<file path="src/rtl/comparator_core.sv">
// Registered equality/magnitude comparator with a saturating match counter.
// Optional COMPARATOR_MASK_EN adds a per-bit mask port; masked-off bits are don't-care.
module comparator_core #(
  parameter int WIDTH     = 4,
  parameter int CNT_WIDTH = 8
) (
  input  logic                 clk,
  input  logic                 rst,
  input  logic                 in_valid,
  input  logic [WIDTH-1:0]     in0,
  input  logic [WIDTH-1:0]     in1,
`ifdef COMPARATOR_MASK_EN
  input  logic [WIDTH-1:0]     mask,
`endif
  input  logic                 clr_count,
  output logic                 out,
  output logic                 lt,
  output logic                 gt,
  output logic                 out_valid,
  output logic [CNT_WIDTH-1:0] match_count
);

  logic [WIDTH-1:0]     a_m;
  logic [WIDTH-1:0]     b_m;
  logic                 eq_next;
  logic                 lt_next;
  logic                 gt_next;
  logic                 eq_reg;
  logic                 lt_reg;
  logic                 gt_reg;
  logic                 valid_reg;
  logic [CNT_WIDTH-1:0] count_reg;
  logic [CNT_WIDTH-1:0] count_next;

  // Masking both operands makes equality identical to ((in0 ^ in1) & mask) == 0.
  genvar gi;
  generate
    for (gi = 0; gi < WIDTH; gi++) begin : g_mask
`ifdef COMPARATOR_MASK_EN
      assign a_m[gi] = in0[gi] & mask[gi];
      assign b_m[gi] = in1[gi] & mask[gi];
`else
      assign a_m[gi] = in0[gi];
      assign b_m[gi] = in1[gi];
`endif
    end
  endgenerate

  assign eq_next = (a_m == b_m);
  assign lt_next = (a_m <  b_m);
  assign gt_next = (a_m >  b_m);

  always_comb begin
    count_next = count_reg;
    if (clr_count) begin
      count_next = '0;
    end else if (in_valid && eq_next && (count_reg != {CNT_WIDTH{1'b1}})) begin
      count_next = count_reg + CNT_WIDTH'(1);
    end
  end

  always_ff @(posedge clk or posedge rst) begin
    if (rst) begin
      eq_reg    <= 1'b0;
      lt_reg    <= 1'b0;
      gt_reg    <= 1'b0;
      valid_reg <= 1'b0;
      count_reg <= '0;
    end else begin
      valid_reg <= in_valid;
      count_reg <= count_next;
      // Result flags hold across idle cycles; only out_valid drops.
      if (in_valid) begin
        eq_reg <= eq_next;
        lt_reg <= lt_next;
        gt_reg <= gt_next;
      end
    end
  end

  assign out         = eq_reg;
  assign lt          = lt_reg;
  assign gt          = gt_reg;
  assign out_valid   = valid_reg;
  assign match_count = count_reg;

endmodule

</file>
<file path="config.mk">
export PLATFORM = ihp-sg13g2
export DESIGN_NAME = comparator_core
export DESIGN_NICKNAME = d
export VERILOG_FILES = /design/src/rtl/comparator_core.sv
export SDC_FILE = /design/constraint.sdc
export NUM_CORES = 1
export LEC_CHECK = 0
export BUFFER_PORTS_ARGS = -buffer_cell sg13g2_buf_4
export CAP_MARGIN = 20
export CORE_AREA = 17 17 80 83
export DETAILED_ROUTE_END_ITERATION = 7
export DIE_AREA = 0 0 97 100
export SETUP_SLACK_MARGIN = 0.5
export SYNTH_ARGS = -nofsm -noshare
export SYNTH_HDL_FRONTEND = slang
export SYNTH_SLANG_ARGS = --single-unit
</file>
<file path="constraint.sdc">
create_clock -name clk -period 0.95 [get_ports clk]
set_input_delay 0.0475 -clock clk [delete_from_list [all_inputs] [get_ports clk]]
set_output_delay 0.0475 -clock clk [all_outputs]
set_load 0.01 [all_outputs]
</file>
## Word-level counts from Yosys, hierarchy flattened

Index checks and enable logic that the tools add are counted.

| storage, ports and cells | value |
|---|---|
| flip-flop bits (word level) | 12 |
| input bits | 12 |
| output and inout bits | 12 |
| word-level logic and storage cells | 15 |

| cells by class | value |
|---|---|
| add/sub/neg operators | 1 |
| magnitude comparators | 2 |
| equality and inequality tests | 2 |
| multiplexer cells | 2 |
| reduce and logical (&&, ||, !) cells | 3 |

Operator list:

| operator | count |
|---|---|
| $mux W8 | 2 |
| $add A8 B1 Y8 const B | 1 |
| $ne A8 B8 Y1 const B | 1 |
| $eq A4 B4 Y1 | 1 |
| $gt A4 B4 Y1 | 1 |
| $lt A4 B4 Y1 | 1 |
| $logic_and A1 B1 Y1 | 2 |
| $reduce_bool A2 Y1 | 1 |

## Longest topological paths before layout

Gate-level depths: netlist (run 1).

| logic depth | value |
|---|---|
| word-level depth | 5 |
| depth in mapped cells | 5 |
| depth with buffers taken out | 4 |

## Least setup slack after synthesis (run 1)

Ideal clock, no wire load.

| timing path | value |
|---|---|
| kind | register to register |
| start | reg count_reg[1], in the netlist match_count[1] |
| end | reg count_reg[5], in the netlist match_count[5] |
| setup time | 0.122 ns |
| arrival | 0.821 ns |
| data required time | 0.828 ns |
| setup slack | 0.007 ns |
| cell stages (with the launch flop) | 4 |
| path buffers | 0 |
| clock period less this slack | 0.943 ns |
| cell sequence | dfrbpq_1 > nand4_1 > nor4_1 > mux2_1 |

| on the way | value |
|---|---|
| cells in the longest elaborated chain, start to end | 3 |
| elaborated cells on any way between the ends | 6 |
| those cells by class | add/sub (1); eq/ne (1); mux (2); reduce/logical (2) |

Ends and longest elaborated chain:

| element | RTL line | RTL |
|---|---|---|
| start: declaration | 32 | `logic [CNT_WIDTH-1:0] count_reg;` |
| start signal: assignment | 71 | `count_reg <= count_next;` |
| $add A8 B1 Y8 / $ne A8 B8 Y1 (equally long branches) | 58, 57 |  |
| $mux W8 / $logic_and A1 B1 Y1 (equally long branches) | 57 | `end else if (in_valid && eq_next && (count_reg != {CNT_WIDTH{1'b1}})) begin` |
| $mux W8 / $reduce_bool A2 Y1 (equally long branches) | - |  |

Several ways; a longest one is shown, not always the timed one. The select of a mux whose other input is x is not followed.
A chain may end at the register's enable or synchronous reset.

## Worst setup path after layout (run 1)

| timing path | value |
|---|---|
| start | reg count_reg[2], in the netlist match_count[2] |
| end | reg count_reg[0], in the netlist match_count[0] |

| on the way | value |
|---|---|
| cells in the longest elaborated chain, start to end | 3 |

Ends and longest elaborated chain:

| element | RTL line |
|---|---|
| $ne A8 B8 Y1 | 57 |
| $logic_and A1 B1 Y1 | 57 |
| $reduce_bool A2 Y1 (no line) | - |

No other way between the ends.

==> impl_metrics.toml, run 1 <==
[run_status]
status = "completed"

[die]
start_util_pct = 34.8
rows = 16
die_w_um = 97
die-area_um2 = 9700
die_y_um = 100
core-area_um2 = 3770
nWellTaps = 0
ios = 24

[layout]
final_core_util_pct = 60.8
drive_above_1_share_pct = 47.4
fin_nets = 150
stdcell_area_um2 = 2300
area_growth_pct = 75.0
fillers = 213
largest_reg_flops = 8
final_common_cell = "buf_8"
fin_cells = 137
mostFrequentLayoutCells = "17 x buf_8, 13 x buf_1, 12 x buf_2"
diodes = 0

[global_routing]
grt_pass1_wl_mm = 4.90
grt_max_degree = 9
antenna_found_initial = 0
grt_pass1_vias = 786
grt_usage_pct = 4.74
overflow = 0

[worst_setup_path]
cpMaxStageDelayCell = "dfrbpq_2"
critPathRequiredTime_ns = 1.01
path_cells = "nand4_1 -> buf_2 -> nor2_2 -> nor3_2 -> mux2_1"
worst_setup_path_start_kind = "flip-flop"
arrival_ns = 0.97
critical_path_class = "reg -> reg"
cp-end-kind = "flip-flop"
path_max_fanout = 5
critPathMaxStageDelay_ns = 0.22

[timing]
fin_crit_ns = 0.906
rsz0062_at_grt = "yes"
setup_violations = 0
tightest_slew_ns = 0.153
max_freq_mhz = 1100
skew_ns = 0.00967
finalCritPeriodShare_pct = 95.3
worst_slew_margin_rel_pct = 93.9
tns_ns = 0
finalHoldViolations = 0
slew_violations = 0
hold_ws_ns = 0.103
setup_ws_ns = 0.0442
drv_fanout = 0

[synth]
synth-seq-area-share_pct = 44.8
synthCells = 83
syn_nets = 95
synth_ff_type = "dfrbpq_1"
yosysWarningCount = 1
ys_ff_latch = 12
synth.distinct_cells = 20
syn-cell-area_um2 = 1310
avgSynthCellArea_um2 = 15.8

[routing]
metal3_length_mm = 1.22
wire_per_inst_um = 22.9
vias_per_cell = 5.59
route.metal4.wl_um = 21
first_pass_iters = 4
ant_nets = 0
wl_mm = 3.14
drtIter0Drc = 44
dr_total_vias = 766
route.detailed.drc = 0
wl_metal2_mm = 1.90

[cts]
clock-sinks = 12
path_clk_slew_ns = 0.08
clk_path_buf_depth = 2
htree_levels = 1
insertion_delay_ns = 0.17
cts_buffers = 3
tritoncts = "done"
cts_hold_buf = 0
cts-root-buf = "buf_2"

[hold_path]
hp-class = "in -> reg"

[pwr]
leakagePower_nw = 113
power_density_nw_per_um2 = 479
power_mw = 1.10
ir_drop_uv = 2660

[placed_design]
io_buffers = 23
pre_cts_ws_ns = -0.0430
dp_hpwl_mm = 2.29
dp_cells = 127
place.gp.congestion = 0.477
placed_cell_area_um2 = 1820

[flow_run]
maxCapViolCount = 0
-- cells in the mapped netlist, drive strengths merged (3+ instances only) --
library cell | instances | area share, %
dfrbpq | 12 | 45
nor2 | 9 | 5.0
inv | 7 | 2.9
mux2 | 7 | 9.7
nor2b | 7 | 4.8
nand4 | 5 | 4.1
nand2 | 4 | 2.2
nand2b | 4 | 2.8
nor4 | 4 | 3.3
o21ai | 4 | 2.8
a21o | 3 | 2.9
a21oi | 3 | 2.1
nor3 | 3 | 2.1
xnor2 | 3 | 3.3
-- layer usage --
layer   vias up  track usage [%]  part of all wire, %
Metal4        0                0                 0.67
Metal3       10             6.87                   39
Metal2      346             13.0                   60
Metal5        -                0                    0
Metal1      410                -                    -
-- power breakdown --
part / internal, mW / switching [mW]
Clock: 0.0752 / 0.108
Combinational: 0.128 / 0.0796
Sequential: 0.700 / 0.00938
Total: 0.902 / 0.197
-- area by class of cell --
cell class	instances	area, um^2	share of cell area [%]
timing repair buffer	52	865	37.7
inverter	7	38.1	1.66
sequential	12	602	26.2
clock buffer	4	34.5	1.50
multi-input combinational	62	755	32.9
-- cells by family after synthesis --
logic type | synth area share (%)
AOI/OAI and AO/OA | 9.96
xor gates and xnor gates | 3.32
buffers and inverters | 4.56
DFF | 44.8
muxes | 9.68
and+or+nand+nor | 27.7
-- worst max-delay path: cells and delay by family, from the launching register on --
kind | cells | cell delay (ns)
flops | 1 | 0.22
buf+inv | 1 | 0.13
mux | 1 | 0.13
simple gates | 3 | 0.31
-- final timing paths --
| kind | to | slack, ns | startpoint | cells after the start |
|---|---|---|---|---|
| min reg2reg | lt | 0.38 | lt | 2 |
| max | match_count[0] | 0.04 | match_count[2] | 5 |
| max reg2reg | match_count[0] | 0.04 | match_count[2] | 5 |
| min in group asynchronous | match_count[0] | 0.15 | rst | 2 |
| min | out_valid | 0.10 | in_valid | 2 |
| max in group asynchronous | out_valid | 0.57 | rst | 3 |
-- repair_timing --
action,4_1_cts,5_1_grt
pin swaps,7,14
cloned,0,0
gates resized for setup,22,29
setup endpoints to repair,23,23
setup buffers,3,3
Note: power is estimated with default switching activity, not from simulation.
==> run 2: changes to the inputs <==
- ABC_AREA: unset -> 1
- CTS_CLUSTER_DIAMETER: unset -> 120
==> impl_metrics.toml, run 2 <==
[synth]
yosysWarningCount = 1
synth-seq-area-share_pct = 43.5
synth.most_common_cell = "nand2_1"
syn_nets = 115
ys_ff_latch = 12
synth_top_area_share_pct = 43.5
synth_top_area_cell = "dfrbpq_1"
synthCells = 103
synth.distinct_cells = 17
synthTopCellsByArea = "dfrbpq_1 44%, nand3_1 11%, nand2_1 9.7%"
syn-cell-area_um2 = 1350
synth_common_cells = "18 x nand2_1, 16 x inv_1, 16 x nand3_1, 13 x nor2_1, 12 x dfrbpq_1"
avgSynthCellArea_um2 = 13.1
synth_ff_type = "dfrbpq_1"

[layout]
mostFrequentLayoutCells = "22 x buf_1, 16 x nand3_1, 16 x buf_8"
drive_above_1_share_pct = 39.5
stdcell_area_um2 = 2240
final_common_cell = "buf_1"
largest_reg_flops = 8
area_growth_pct = 65.6
diodes = 0
fin_cells = 162
fin_nets = 175

[global_routing]
overflow = 0
grt_pass1_wl_mm = 5.31
antenna_found_initial = 0
grt_max_degree = 9
grt_usage_pct = 5.00
grt_pass1_vias = 873

[pwr]
sequentialPowerShare_pct = 66.3
p_switching_uw = 187
power_mw = 1.07
clkPwrFrac_pct = 17.1
combPwrFrac_pct = 16.6
power_density_nw_per_um2 = 477
p_int_uw = 880
ir_drop_uv = 5110
leakagePower_nw = 113
swShare_pct = 17.5

[die]
start_util_pct = 35.8
die_w_um = 97
die-area_um2 = 9700
die_y_um = 100
nWellTaps = 0
ios = 24
core-area_um2 = 3770
rows = 16

[timing]
setup_violations = 8
tightest_slew_ns = 0.192
worst_slew_margin_rel_pct = 92.4
fin_crit_ns = 1.00
rsz0062_at_grt = "yes"
drv_fanout = 0
tns_ns = -0.310
slew_violations = 0
finalHoldViolations = 0
skew_ns = 0.0111
setup_ws_ns = -0.0530
finalCritPeriodShare_pct = 106
max_freq_mhz = 997

[cts]
path_clk_slew_ns = 0.08
clock-sinks = 12
insertion_delay_ns = 0.17
cts-root-buf = "buf_2"
htree_levels = 1
cts_hold_buf = 0
clk_path_buf_depth = 2
cts_buffers = 3
tritoncts = "done"

[worst_setup_path]
critPathMostFrequentCell = "nand3_1"
path_cells = "nand3_1 -> buf_2 -> nor2b_2 -> nand3_1 -> nor3_2 -> nor2_2 -> nand3_1 -> nand2_1"
rrSetupSlack_ns = -0.05
cp-end-kind = "flip-flop"
worst_setup_path_start_kind = "flip-flop"
r2r-end = "match_count[6]"
path_max_fanout = 4
critPathMaxStageDelay_ns = 0.20
critical_path_class = "reg -> reg"
arrival_ns = 1.07
reg2reg_depth = 8
cpMaxStageDelayCell = "dfrbpq_2"
crit_buf_inv = 1
cp_top_family = "simple AND/OR/NAND/NOR gates"
critPathRequiredTime_ns = 1.02
rr_startpoint = "match_count[2]"

[placed_design]
io_buffers = 23
dp_cells = 148
pre_cts_ws_ns = -0.113
dp_hpwl_mm = 2.49
place.gp.congestion = 0.471
placed_cell_area_um2 = 1870

[routing]
wl_mm = 3.21
ant_nets = 0
first_pass_iters = 4
wire_per_inst_um = 19.8
dr_total_vias = 818
drtIter0Drc = 55
vias_per_cell = 5.05
route.detailed.drc = 0

[hold_path]
min_to = "match_count[7]"
whs_path_depth = 2
min_from = "clr_count"
hp-class = "in -> reg"

[run_status]
status = "finished with violations"
violations = "setup timing"

[flow_run]
maxCapViolCount = 0
run 2: worst max path at each step:
stage / startpoint / depth (start not counted) / to
finish: match_count[2] / 8 / match_count[6]
global route: match_count[2] / 6 / match_count[2]
CTS: match_count[2] / 7 / match_count[2]
detailed placement: match_count[2] / 7 / match_count[2]
global placement: match_count[2] / 7 / match_count[2]
floorplan: match_count[0] / 7 / match_count[3]
run 2: power groups by stage:
| stage | clock network [mW] | logic (mW) | registers, mW |
|---|---|---|---|
| floorplan | 0 | 0.0521 | 0.718 |
| global placement | 0 | 0.132 | 0.714 |
| detailed placement | 0 | 0.137 | 0.714 |
| CTS | 0.189 | 0.164 | 0.703 |
| global route | 0.219 | 0.193 | 0.704 |
| finish | 0.182 | 0.178 | 0.707 |
run 2: layout make-up:
class,count,area (um^2)
fill,227,1540
timing repair buffer,56,798
multi-input combinational,74,697
sequential,12,606
inverter,16,99.8
clock buffer,4,34.5
run 2: cell families after synthesis:
family                    Yosys count  synth area share (%)
and+or+nand+nor                    63                  40.1
buffers and inverters              17                  6.99
DFF                                12                  43.5
AOI/OAI and AO/OA                   6                  4.03
xor gates and xnor gates            5                  5.38
run 2: per-stage QoR:
stage	utilization, %	hold WS [ns]
2_1_floorplan	-	0.0797
5_1_grt	59.2	-0.0129
3_5_place_dp	49.5	0.192
6_report	59.2	0.00719
4_1_cts	55.3	0.00476
3_3_place_gp	49.5	0.200
run 2: worst register-to-register path, stage delays in order (launching register included):
cell and delay, ns:
dfrbpq_2 0.20, nand3_1 0.12, buf_2 0.11, nor2b_2 0.05, nand3_1 0.11, nor3_2 0.12
nor2_2 0.09, nand3_1 0.06, nand2_1 0.05
run 2: repair_timing:
| item | CTS | global route |
|---|---|---|
| pin swaps | 11 | 5 |
| gates resized for setup | 25 | 19 |
| setup buffers | 7 | 3 |
| endpoints found under the hold margin | 0 | 1 |
| cloned | 0 | 0 |
| setup endpoints to repair | 23 | 23 |
run 2: routing by layer:
| layer | GRT usage, % | vias up | wire [um] |
|---|---|---|---|
| Metal1 | - | 455 | - |
| Metal5 | 0 | - | 0 |
| Metal4 | 0 | 0 | 40 |
| Metal3 | 6.99 | 12 | 1230 |
| Metal2 | 14.1 | 351 | 1930 |
==> run 3: changes to the inputs <==
- SETUP_SLACK_MARGIN: 0.5 -> unset
==> impl_metrics.toml, run 3 (synthesized netlist as in run 2, its figures left out) <==
[global_routing]
antenna_found_initial = 0
overflow = 0
grt_pass1_vias = 840
grt_pass1_wl_mm = 4.81
grt_usage_pct = 4.55
grt_max_degree = 9

[placed_design]
place.gp.congestion = 0.466
io_buffers = 23
pre_cts_ws_ns = -0.107
dp_hpwl_mm = 2.34
placed_cell_area_um2 = 1860
dp_cells = 149

[worst_setup_path]
path_max_fanout = 3
worstSetupPathDepth = 8
cp_top_family = "simple AND/OR/NAND/NOR gates"
critPathMaxStageDelay_ns = 0.20
cpMaxStageDelayCell = "dfrbpq_2"
reg2reg_depth = 8
critPathMostFrequentCell = "nand3_1"
crit_buf_inv = 2
worst_setup_path_start_kind = "flip-flop"
rrSetupSlack_ns = -0.07
cp-end-kind = "flip-flop"
critPathRequiredTime_ns = 1.01
critical_path_class = "reg -> reg"
path_cells = "nand3_1 -> buf_1 -> nor2b_2 -> nand3_1 -> buf_2 -> xnor2_1 -> nand3_1 -> nand2_1"
arrival_ns = 1.09

[timing]
setup_violations = 8
slew_violations = 0
setup_ws_ns = -0.0740
max_freq_mhz = 977
worst_slew_margin_rel_pct = 93.6
tightest_slew_ns = 0.160
drv_fanout = 0
rsz0062_at_grt = "yes"
finalHoldViolations = 0
finalCritPeriodShare_pct = 108
skew_ns = 0.00947
fin_crit_ns = 1.02
hold_ws_ns = 0.0981

[pwr]
power_density_nw_per_um2 = 520
ir_drop_uv = 4250
leakagePower_nw = 124

[cts]
clk_path_buf_depth = 2
cts_buffers = 3
clock-sinks = 12
insertion_delay_ns = 0.17
htree_levels = 1
cts-root-buf = "buf_2"
tritoncts = "done"
path_clk_slew_ns = 0.07

[die]
die-area_um2 = 9700
start_util_pct = 35.8
die_w_um = 97
core-area_um2 = 3770
rows = 16
die_y_um = 100
nWellTaps = 0
ios = 24

[routing]
top_layer_used = "Metal4"
drtIter0Drc = 32
route.metal4.wl_um = 23
ant_nets = 0
metal3_length_mm = 1.18
wire_per_inst_um = 17.8
route.detailed.drc = 0
dr_total_vias = 777
wl_mm = 2.80
wl_metal2_mm = 1.60
first_pass_iters = 4
vias_per_cell = 4.95

[layout]
fin_nets = 170
diodes = 0
area_growth_pct = 44.5
fin_cells = 157
drive_above_1_share_pct = 26.1
stdcell_area_um2 = 1950
final_core_util_pct = 51.7
final_common_cell = "buf_1"
mostFrequentLayoutCells = "26 x buf_1, 23 x buf_4, 16 x inv_1, 16 x nand3_1, 15 x nand2_1"
largest_reg_flops = 8
fillers = 231

[run_status]
violations = "setup timing"
status = "finished with violations"

[flow_run]
maxCapViolCount = 0

[hold_path]
hp-class = "in -> reg"
whs_path_depth = 2
-- run 3: cell types whose count changed in the layout (fill, tap and decap cells not counted), moves of 3 or more --
cell	change
buf_8	-16
buf_2	-5
dfrbpq_1	+7
dfrbpq_2	-7
inv_1	+3
buf_4	+12
buf_1	+4
-- run 3: metal layers --
layer	up-vias	track usage (%)
Metal1	445	-
Metal2	328	11.8
Metal3	4	7.06
Metal4	0	0
Metal5	-	0
-- run 3: path summary, 6_finish.rpt --
kind                                start        endpoint
max                        match_count[0]  match_count[6]
min                              in_valid       out_valid
max reg2reg                match_count[0]  match_count[6]
min reg2reg                           out             out
max in group asynchronous             rst  match_count[1]
min in group asynchronous             rst  match_count[7]
-- run 3: timing repair --
action	CTS	global route
setup buffers	3	0
hold endpoints to repair	0	1
resized for setup	3	2
pin swaps	11	0
hold buffers	0	1
setup endpoints to repair	8	8
-- run 3: through the flow --
step	setup TNS, ns	total power [mW]
4_1_cts	-0.546	1.02
6_report	-0.478	1.01
3_5_place_dp	-0.591	0.847
5_1_grt	-1.40	1.05
2_1_floorplan	-0.280	0.768
3_3_place_gp	-0.479	0.843
-- run 3: area by class of cell --
type | count | area, um^2 | share of cell area (%)
Sequential cell | 12 | 593 | 30.4
Clock buffer | 4 | 34.5 | 1.77
Timing Repair Buffer | 51 | 550 | 28.2
Multi-Input combinational cell | 74 | 686 | 35.2
Inverter | 16 | 87.1 | 4.47
-- run 3: where the power goes --
group          total (mW)  switching [mW]  internal (mW)
Clock               0.178           0.103         0.0749
Combinational       0.135          0.0626         0.0721
Sequential          0.701         0.00577          0.696
Total                1.01           0.171          0.843
